### config.mk
export PLATFORM = asap7
export DESIGN_NAME = keycode_sender_flat
export DESIGN_NICKNAME = d
export VERILOG_FILES = /design/src/rtl/keycode_sender_if.sv /design/src/rtl/keycode_sender.sv /design/src/flat_wrapper.sv
export SDC_FILE = /design/constraint.sdc
export NUM_CORES = 1
export LEC_CHECK = 0
export BUFFER_PORTS_ARGS = -buffer_cell BUFx2_ASAP7_75t_R
export CELL_PAD_IN_SITES_DETAIL_PLACEMENT = 0
export CELL_PAD_IN_SITES_GLOBAL_PLACEMENT = 2
export CORE_MARGIN = 1
export CORE_UTILIZATION = 42
export CORNER = TC
export CTS_CLUSTER_DIAMETER = 8
export DETAILED_ROUTE_END_ITERATION = 10
export PLACE_DENSITY = 0.86
export SETUP_SLACK_MARGIN = 2.0
export SLEW_MARGIN = 20
export SYNTH_ARGS = -nofsm -noshare
export SYNTH_HDL_FRONTEND = slang
export SYNTH_SLANG_ARGS = --single-unit
export TNS_END_PERCENT = 30
### constraint.sdc
# times in ps, capacitances in fF
create_clock -name clk -period 480 [get_ports clk]
set_clock_uncertainty 15 [all_clocks]
set_input_delay 0 -clock clk [delete_from_list [all_inputs] [get_ports clk]]
set_output_delay 0 -clock clk [all_outputs]
set_load 5 [all_outputs]
### src/rtl/keycode_sender_if.sv
// keycode_sender_if: keypad digit link between the code sender and the lock
interface keycode_sender_if;
    logic [3:0] key;
    logic       key_valid;
    logic       key_ready;
    logic       locked;
    modport master (output key, key_valid, input key_ready, locked);
    modport slave  (input key, key_valid, output key_ready, locked);
endinterface

### src/rtl/keycode_sender.sv
// keycode_sender: sends a stored keypad code over a valid/ready link and reports the lock result
module keycode_sender #(
    parameter int MAX_LEN   = 8,
    parameter int GAP       = 2,
    parameter int RESP_WAIT = 3
) (
    input  logic                       clk,
    input  logic                       reset,
    input  logic                       wr_en,
    input  logic [$clog2(MAX_LEN)-1:0] wr_addr,
    input  logic [3:0]                 wr_data,
    input  logic                       len_ld,
    input  logic [$clog2(MAX_LEN):0]   len_val,
    input  logic                       start,
    keycode_sender_if.master           kif,
    output logic                       busy,
    output logic                       done,
    output logic                       pass,
    output logic                       err
);
    localparam int AW = $clog2(MAX_LEN);
    localparam int LW = AW + 1;
    localparam int CW = $clog2(GAP + RESP_WAIT + 1);
    localparam logic [CW-1:0] G_LAST = CW'(GAP > 0 ? GAP - 1 : 0);
    localparam logic [CW-1:0] R_LAST = CW'(RESP_WAIT - 1);
    localparam logic [63:0] DEF_CODE = 64'h652533;
    localparam logic [2:0] S_IDLE   = 3'd0;
    localparam logic [2:0] S_SEND   = 3'd1;
    localparam logic [2:0] S_GAP    = 3'd2;
    localparam logic [2:0] S_RESP   = 3'd3;
    localparam logic [2:0] S_REPORT = 3'd4;

    logic [2:0]    state;
    logic [3:0]    code [MAX_LEN];
    logic [LW-1:0] len;
    logic [AW-1:0] idx;
    logic [CW-1:0] cnt;
    logic          lock_s;
    logic          idle;
    logic          send;
    logic          last;
    logic          len_ok;

    assign idle          = state == S_IDLE;
    assign send          = state == S_SEND;
    assign last          = {1'b0, idx} == len - 1'b1;
    assign len_ok        = len_val != '0 && len_val <= LW'(MAX_LEN);
    assign busy          = !idle;
    assign kif.key_valid = send;
    assign kif.key       = send ? code[idx] : 4'd0;

    // code and length storage; commands only land while idle, anything rejected pulses err
    always_ff @(posedge clk) begin
        if (reset) begin
            for (int i = 0; i < MAX_LEN; i++) code[i] <= DEF_CODE[i*4 +: 4];
            len <= LW'(MAX_LEN < 6 ? MAX_LEN : 6);
            err <= 1'b0;
        end else begin
            err <= (wr_en && (!idle || wr_data > 4'd9)) || (len_ld && (!idle || !len_ok));
            if (idle && wr_en && wr_data <= 4'd9) code[wr_addr] <= wr_data;
            if (idle && len_ld && len_ok) len <= len_val;
        end
    end

    // transmit sequencer: digits with gaps, response window, then a registered result
    always_ff @(posedge clk) begin
        if (reset) begin
            state  <= S_IDLE;
            idx    <= '0;
            cnt    <= '0;
            lock_s <= 1'b1;
            done   <= 1'b0;
            pass   <= 1'b0;
        end else begin
            done <= 1'b0;
            case (state)
                S_IDLE: if (start) begin
                    idx   <= '0;
                    pass  <= 1'b0;
                    state <= S_SEND;
                end
                S_SEND: if (kif.key_ready) begin
                    cnt <= '0;
                    if (last) state <= S_RESP;
                    else begin
                        idx   <= idx + 1'b1;
                        state <= GAP == 0 ? S_SEND : S_GAP;
                    end
                end
                S_GAP: begin
                    cnt <= cnt + 1'b1;
                    if (cnt == G_LAST) state <= S_SEND;
                end
                S_RESP: begin
                    cnt <= cnt + 1'b1;
                    if (cnt == R_LAST) begin
                        lock_s <= kif.locked;
                        state  <= S_REPORT;
                    end
                end
                S_REPORT: begin
                    done  <= 1'b1;
                    pass  <= ~lock_s;
                    state <= S_IDLE;
                end
                default: state <= S_IDLE;
            endcase
        end
    end
endmodule

### src/flat_wrapper.sv
// flat-port wrapper written by rule: the top's interface ports become plain ports
module keycode_sender_flat 
#(
    parameter int MAX_LEN   = 8,
    parameter int GAP       = 2,
    parameter int RESP_WAIT = 3
)
  (clk, reset, wr_en, wr_addr, wr_data, len_ld, len_val, start, busy, done, pass, err, kif_key, kif_key_valid, kif_key_ready, kif_locked);
  keycode_sender_if kif_i ();
  input  logic clk;
  input  logic reset;
  input  logic wr_en;
  input  logic [$clog2(MAX_LEN)-1:0] wr_addr;
  input  logic [3:0] wr_data;
  input  logic len_ld;
  input  logic [$clog2(MAX_LEN):0] len_val;
  input  logic start;
  output logic busy;
  output logic done;
  output logic pass;
  output logic err;
  output wire logic [$bits(kif_i.key)-1:0] kif_key;
  output wire logic [$bits(kif_i.key_valid)-1:0] kif_key_valid;
  input wire logic [$bits(kif_i.key_ready)-1:0] kif_key_ready;
  input wire logic [$bits(kif_i.locked)-1:0] kif_locked;
  assign kif_key = kif_i.key;
  assign kif_key_valid = kif_i.key_valid;
  assign kif_i.key_ready = kif_key_ready;
  assign kif_i.locked = kif_locked;
  keycode_sender #(.MAX_LEN(MAX_LEN), .GAP(GAP), .RESP_WAIT(RESP_WAIT)) u_core (.clk(clk), .reset(reset), .wr_en(wr_en), .wr_addr(wr_addr), .wr_data(wr_data), .len_ld(len_ld), .len_val(len_val), .start(start), .kif(kif_i), .busy(busy), .done(done), .pass(pass), .err(err));
endmodule
Yosys cells after proc, flatten, opt, wreduce, memory -nomap -nowiden
Memories as Yosys holds them, arrays and structs flattened. A register that Yosys moved wholly into a read port is not among the register bits.
Cells that the tools add are included.
{ "op_classes": {"n_eq_ne": 12, "div_mod_pow": 0, "bitwise_logic": 1, "multipliers": 0, "n_addsub": 3, "n_lt_le_gt_ge": 3, "reduce_logical": 24, "muxes": 26, "n_shift": 0} }
{ "ops": {"columns": ["op", "count"], "rows": [
  ["two-way mux 3 bit", 11],
  ["case mux 3 bit (2 select lines)", 2],
  ["case mux 3 bit (4 select lines)", 1],
  ["== test 3 x 2 -> 1 bit (second input constant)", 3],
  ["two-way mux 1 bit", 9],
  ["less-or-equal comparator 4 bit (second input constant)", 2],
  ["two-way mux 4 bit", 2],
  ["AND reduction 4 bit", 2],
  ["logical AND 1 bit", 7],
  ["adder 3 x 1 -> 3 bit (second input constant)", 2],
  ["== test 3 x 1 -> 1 bit (second input constant)", 2],
  ["inequality test 2 bit (second input constant)", 3],
  ["AND reduction 2 bit", 3],
  ["nonzero test 2 bit", 3],
  ["== test 3 x 4 -> 1 bit", 1],
  ["> comparator 4 bit (second input constant)", 1],
  ["inequality test 2 x 1 -> 1 bit (second input constant)", 2],
  ["nonzero test 4 bit", 1],
  ["OR reduction 4 bit", 1],
  ["subtractor 4 x 1 -> 4 bit (second input constant)", 1],
  ["== test 3 bit (second input constant)", 1],
  ["logical NOT 3 bit", 1],
  ["logical OR 1 bit", 3],
  ["logical NOT 1 bit", 2],
  ["other kinds (3)", 3]
]} }
{ "totals": {"mem_count": 1, "register_bits": 17, "mem_bits_rw": 32, "latch_bits": 0, "romBits": 0, "out_inout_bits": 9, "inputBits": 18, "elab_cells": 78} }
{ "memory_table": {"columns": ["name", "words", "word_bits", "read_ports", "rd_clocked_by_memory_dff", "wr", "line", "rtl"], "rows": [
  ["u_core.code", 8, 4, 1, 1, 8, "keycode_sender.sv:34", "logic [3:0] code [MAX_LEN];"]
]} }

Depth between registers and ports, before layout
Gate-level depths: netlist of the first run.
{ "logic_depth": {"word_depth": 8, "depth_mapped": 8, "mapped_depth_nobuf": 6} }

Least setup slack after synthesis of the first run
No wires, ideal clock.
{ "synth_path": {"kind": "reg-to-reg", "startpoint": "reg u_core.state[0]", "endpoint": "mem u_core.code[6][0]", "t_required_ps": 447.3, "setup_slack_ps": 185.2, "period_less_slack_ps": 294.8, "path_buffers": 2, "setup_ps": 17.7, "arrival_ps": 262.1, "path_stages_with_launch": 9, "path_cell_list": "DFFHQNx1 BUFx12f NAND3x2 AO21x1 OR4x1 OR3x1 BUFx3 OAI21x1 OA21x2"} }
{ "synth_lines": {"columns": ["element", "line", "rtl"], "rows": [
  ["from (decl)", "keycode_sender.sv:33", "logic [2:0] state;"],
  ["from (signal assigned)", "keycode_sender.sv:87", "state <= GAP == 0 ? S_SEND : S_GAP;"],
  ["to (decl)", "keycode_sender.sv:34", null]
]} }

==> results.tsv, run 1 <==
metric	value	unit
register bit total from synthesis	52	
FP Rows	35	
top_reg_cell synth	DFFHQNx1	
Root Driver	BUFx2	
Residual DRC	0	
pin count of the biggest net entering global routing	35	
reg2reg start	u_core.state[0]$_SDFFE_PP0P_	
synth warn	1	
syn nets	343	
CP endpoint kind	output pin	
Peak supply drop	0.002511	V
final hold vios	0	
Power Dens Cells	7580	nW/um^2
FMAX	2676	MHz
Slew HR	63.09	%
Worst path most repeated cell	OA211x2	
post-route ant nets	0	
R2R Setup Slk	139	ps
WHS Path Cells	5	
DIE AREA	138.5	sq um
hold endpoint	u_core.code[5][3]$_SDFFCE_PN0P_	
Cells after Synth	325	
total gr overflow	0	
Initial Utilization	43.63	%
most frequent cells in the layout	BUFx2, DFFHQNx1, INVx1, OR3x1, NAND2x1	
Area after DPL	42.53	sq um
CP Cell Sequence	BUFx3 > INVx1 > OA211x2 > AO21x1 > OA211x2 > BUFx2	
cts bufs inserted	5	
clock-pin slew on the worst setup and hold paths	45	ps
number of setup violations in the final report	0	
worst hold start	wr_addr[2]	
Avg Inst Size Synth	0.1233	sq um
worst min path class	in -> reg	
I/O Buffers	26	
hold_buf cts	58	
CTS tree	done	
drt total wl	823	um
worst r2r dst	u_core.lock_s$_SDFFE_PP1P_	
Worst Path Arrival	359	ps
initial DRC count	58	
Max Cap Viol	0	
cts repair resizes	0	
CP required	465	ps
n_diodes	0	
finished layout cell area	47.39	sq um
sequential-to-total area share from yosys stat	37.83	%
DR WL/cell	1.747	um
max-slew violations	0	
Clk Latency, worst-skew pair	57	ps
Finished Core Util	51.59	%
Die Span Y	11.77	um
vias in the first global route	2885	
Core ar.	91.85	sq um
vias per cell	6.569	
die width	11.77	um
hpwl dp	561	um
RSZ-0062 raised after global routing	false	
highest-delay cell along the critical path	DFFHQNx1	
drt pass-1 iters	2	
Mapped Area	40.08	sq um
fin crit share	77.85	%
most common cell after layout, fill and taps aside	BUFx2	
nets@finish	418	
via count	3094	
CP startpoint kind	flop	
first-pass GRT wire length	1.344	mm
Tmin final	373.7	ps
Bufs on Longest Clock Path	2	
Placer Congestion	0.5154	
I/O Pins	27	
leak pwr	44.35	nW
H-tree levels	2	
Worst Tran Pin Value	118.1	ps
setup TNS	0	ps
status	completed	
Post-CTS Setup Inserts	0	
share of post-route cells with drive strength above 1	39.65	%
TritonCTS Sinks	52	
critical path peak fanout	18	
All-Layer GR Usage	7.530	%
Netlist cell types	36	
Worst Reg2Reg Path Length in Cells	7	
async set-reset flop share out of synthesis	0	%
Area Overhead vs Synth	18.23	%
slowest stage delay, CP	105	ps
Crit Path Class	reg -> out	
-- flip-flops by register name, summed over array words and instances, names as in the netlist, named ones only --
signal / cells
u_core.pass: 1
u_core.len: 4
u_core.done: 1
u_core.err: 1
u_core.cnt: 3
u_core.code: 32
u_core.lock_s: 1
u_core.state: 3
u_core.idx: 3
-- worst max path at each step --
stage,startpoint,endpoint,slack (ps),depth (start not counted)
2_1_floorplan,u_core.state[0]$_SDFFE_PP0P_,u_core.code[6][0]$_SDFFCE_PN0P_,185,8
6_report,flop,kif_key[0],106,6
3_5_place_dp,u_core.state[0]$_SDFFE_PP0P_,u_core.code[6][3]$_SDFFCE_PN0P_,146,6
5_1_grt,flop,kif_key[0],94,6
3_3_place_gp,u_core.state[0]$_SDFFE_PP0P_,u_core.code[6][0]$_SDFFCE_PN0P_,149,6
4_1_cts,flop,kif_key[0],107,6
-- area by class of cell --
cell class / count / area (sq um)
well taps: 70 / 2.041
multi-input cells: 205 / 20.95
flip-flops and latches: 52 / 15.16
inverters: 49 / 2.216
clock buffers: 8 / 0.6269
repair buffers: 87 / 6.386
fillers: 523 / 44.47
-- Yosys cell counts, drive strengths merged (6+ instances only) --
library cell	number	area share [%]
DFFHQN	52	38
INV	49	5.5
OR3	32	7.0
NAND2	26	5.7
AND3	23	5.0
AO21	21	4.6
OA21	21	5.3
OA211	20	5.8
BUF	19	4.4
OAI21	13	3.8
OR4	7	1.9
AO32	6	1.7
-- power by group --
group / internal, mW / leakage [nW] / switching [mW]
clock: 0.0185 / 0.614 / 0.0391
combinational: 0.0622 / 32.4 / 0.0741
sequential: 0.146 / 11.4 / 0.0194
total: 0.227 / 44.4 / 0.133
-- routing by layer --
metal  vias to the layer above  global-route usage, %  routed length (um)
M1                        1266                      -                   -
M2                        1677                  17.23                 338
M3                         134                  15.82                 408
M4                          17                  1.900                  59
M5                           0                  1.452                  16
M6                           0                      0                   0
M7                           -                      0                   0
-- logic make-up (layout without fill, tap and decap cells) --
group | Yosys count | in the layout | share of synthesized area, %
AOI/OAI and AO/OA | 90 | 90 | 24.59
xor gates and xnor gates | 4 | 4 | 1.601
buffers and inverters | 68 | 144 | 9.895
DFF | 52 | 52 | 37.83
and+or+nand+nor | 111 | 111 | 26.08
-- worst max-delay path: cells and delay by family (launching register included) --
kind / cells / cell delay [ps]
AOI/OAI and AO/OA: 3 / 94
buffers and inverters: 3 / 95
DFF: 1 / 105
-- per-stage QoR --
| step | hold WS, ps | worst slack (ps) | total power [mW] | cells |
|---|---|---|---|---|
| after floorplan | -12.06 | 185.2 | 0.2863 | 325 |
| after global placement | 12.32 | 148.9 | 0.2983 | 405 |
| after detailed placement | 12.99 | 146.1 | 0.2983 | 405 |
| after CTS | 1.077 | 106.9 | 0.3610 | 471 |
| after global routing | 3.470 | 93.69 | 0.3715 | 471 |
| final | 3.301 | 106.3 | 0.3592 | 471 |
No activity file was read; power rests on OpenSTA's default activity.
==> run 2: changes to the inputs <==
- CORE_UTILIZATION: 42 -> 35
- PLACE_DENSITY: 0.86 -> 0.76
- clock period: 480 -> 330 ps (I/O delays scaled with it)
==> run 2 against run 1 <==
Non-clock buffer count is 3 higher. Hold slack got worse by 1.5 ps. Setup slack got worse by 89 ps. Clock-buffer cell count shrank 1. Clock power up 77%. Final cell count is 2.3% higher. Routed wire length rose by 6.7%. Sequential power grew 38%. Highest routed layer unchanged. Largest power group unchanged. Die area rose by 16%. Largest cell class unchanged. Critical path type unchanged. Combinational power grew 65%.
==> results.tsv, run 2 (same netlist as run 1, synthesis figures left out) <==
metric	value	unit	change
status	completed		unchanged
share of post-route cells with drive strength above 1	40.10	%	was 39.65%
TritonCTS Sinks	52		unchanged
Worst Reg2Reg Path Length in Cells	7		unchanged
nets@finish	421		was 418
first-pass GRT wire length	1.386	mm	was 1.344 mm
Power Internal	0.3530	mW	was 0.2266 mW
sequential power share	41.2	%	was 46.0%
pin count of the biggest net entering global routing	31		was 35
Area after DPL	43.40	sq um	was 42.53 sq um
Tmin final	312.8	ps	
CP endpoint kind	output pin		unchanged
die width	12.70	um	was 11.77 um
Initial Utilization	35.78	%	was 43.63%
Core ar.	112.0	sq um	was 91.85 sq um
fin crit share	94.79	%	
worst hold start	kif_locked		was wr_addr[2]
FF+latch area	15.16	sq um	unchanged
Post-CTS Setup Inserts	0		unchanged
initial DRC count	35		was 58
Bufs on Longest Clock Path	2		unchanged
worst min path class	in -> reg		unchanged
P_sw	0.2013	mW	was 0.1326 mW
Area Overhead vs Synth	20.48	%	was 18.23%
Biggest register	u_core.code		unchanged
WHS Path Cells	5		unchanged
critical path peak fanout	30		was 18
total gr overflow	0		unchanged
Switching Fraction	36.31	%	was 36.91%
CTS tree	done		unchanged
max-slew violations	0		unchanged
Peak supply drop	0.006029	V	was 0.002511 V
post-route ant nets	0		unchanged
vias per cell	6.508		was 6.569
I/O Buffers	26		unchanged
Worst Path Arrival	298	ps	was 359 ps
CP startpoint kind	flop		unchanged
reg2reg start	u_core.state[1]$_SDFFE_PP0P_		was u_core.state[0]$_SDFFE_PP0P_
RSZ-0062 raised after global routing	false		unchanged
finished layout cell area	48.29	sq um	was 47.39 sq um
Crit Path Class	reg -> out		unchanged
n_diodes	0		unchanged
final hold vios	0		unchanged
max FFs per register	32		unchanged
leak pwr	45.76	nW	was 44.35 nW
most common cell after layout, fill and taps aside	BUFx2		unchanged
most frequent cells in the layout	BUFx2, DFFHQNx1, INVx1, OR3x1, NAND2x1		unchanged
clock-pin slew on the worst setup and hold paths	29	ps	was 45 ps
I/O Pins	27		unchanged
Power Dens Cells	11480	nW/um^2	was 7580 nW/um^2
drt total wl	878	um	was 823 um
DIE AREA	161.3	sq um	was 138.5 sq um
setup TNS	0	ps	unchanged
cts bufs inserted	5		unchanged
Die Span Y	12.70	um	was 11.77 um
FMAX	3197	MHz	
R2R Setup Slk	20	ps	was 139 ps
Clk Latency, worst-skew pair	59	ps	was 57 ps
via count	3137		was 3094
Slew HR	74.20	%	was 63.09%
CP required	315	ps	was 465 ps
H-tree levels	2		unchanged
Residual DRC	0		unchanged
FP Rows	39		was 35
number of setup violations in the final report	0		unchanged
DR WL/cell	1.822	um	was 1.747 um
vias in the first global route	2855		was 2885
biggest regs	u_core.code x32, u_core.len x4		unchanged
fill cell count	620		was 523
Root Driver	BUFx4		was BUFx2
combinational power share	40.5	%	was 37.9%
hold endpoint	u_core.lock_s$_SDFFE_PP1P_		was u_core.code[5][3]$_SDFFCE_PN0P_
multi-input logic area	20.95	sq um	unchanged
Worst Tran Pin Value	82.56	ps	was 118.1 ps
Max Cap Viol	0		unchanged
hpwl dp	595.2	um	was 561 um
worst r2r dst	u_core.code[4][1]$_SDFFCE_PN0P_		was u_core.lock_s$_SDFFE_PP1P_
All-Layer GR Usage	6.686	%	was 7.530%
drt pass-1 iters	2		unchanged
Placer Congestion	0.5076		was 0.5154
clock network power share	18.3	%	was 16.0%
==> run 2: cell types whose count changed in the layout (fill, tap and decap cells not counted) <==
cell / delta
BUFx2: -10
BUFx4: +5
BUFx3: +4
BUFx10: +1
BUFx4f: +1
BUFx6f: +1
INVx3: +1
==> run 2: cell type report <==
cell class / instances / share of cell area (%)
Clock buffer: 7 / 1.540
Inverter: 49 / 4.589
Timing Repair Buffer: 90 / 14.22
Clock inverter: 1 / 0.1510
Sequential cell: 52 / 31.40
Tap cell: 78 / 4.710
Multi-Input combinational cell: 205 / 43.39
==> run 2: per-stage QoR <==
| stage | worst slack, ps | total power, mW | util, % | std cells | hold WS (ps) |
|---|---|---|---|---|---|
| global placement | 26.36 | 0.4462 | 38.75 | 419 | 12.22 |
| global route | 4.844 | 0.5752 | 43.11 | 482 | 0.1478 |
| floorplan | 35.17 | 0.4164 | - | 325 | -12.06 |
| finish | 17.18 | 0.5543 | 43.11 | 482 | 1.764 |
| CTS | 12.69 | 0.5566 | 43.06 | 482 | 0.6393 |
| detailed placement | 23.90 | 0.4467 | 38.75 | 419 | 12.54 |
==> run 2: layer usage <==
metal  routed length [um]  vias to the layer above  GRT usage, %
M7                      0                        -             0
M1                      -                     1272             -
M5                     21                        0         1.715
M2                    386                     1720         16.36
M3                    419                      125         12.87
M6                      0                        0             0
M4                     52                       20         1.660
==> run 2: worst max-delay path by stage <==
stage,from,end,slack [ps]
after CTS,flop,kif_key[0],13
after global routing,flop,kif_key[0],5
after floorplan,u_core.state[0]$_SDFFE_PP0P_,u_core.code[6][0]$_SDFFCE_PN0P_,35
final,flop,kif_key[0],17
after detailed placement,u_core.state[1]$_SDFFE_PP0P_,u_core.code[6][0]$_SDFFCE_PN0P_,24
after global placement,u_core.state[1]$_SDFFE_PP0P_,u_core.code[6][0]$_SDFFCE_PN0P_,26
==> run 2: repair_timing <==
| action | in CTS | in global routing |
|---|---|---|
| hold buffers | 55 | 0 |
| setup endpoints to repair | 0 | 1 |
| hold endpoints to repair | 46 | 0 |
| gates resized for setup | 0 | 1 |
==> run 2: worst max-delay path, cell delays in order (launching register included) <==
cell	delay [ps]
DFFHQNx1	58
BUFx10	32
NAND2x1	11
OA211x2	37
OR3x1	31
OA211x2	36
BUFx2	28
==> run 2: power groups by stage <==
stage / registers (mW) / clock network [mW] / logic [mW]
4_1_cts: 0.228 / 0.104 / 0.225
2_1_floorplan: 0.232 / 0 / 0.184
3_3_place_gp: 0.237 / 0 / 0.209
5_1_grt: 0.229 / 0.109 / 0.237
3_5_place_dp: 0.237 / 0 / 0.210
6_report: 0.228 / 0.102 / 0.224
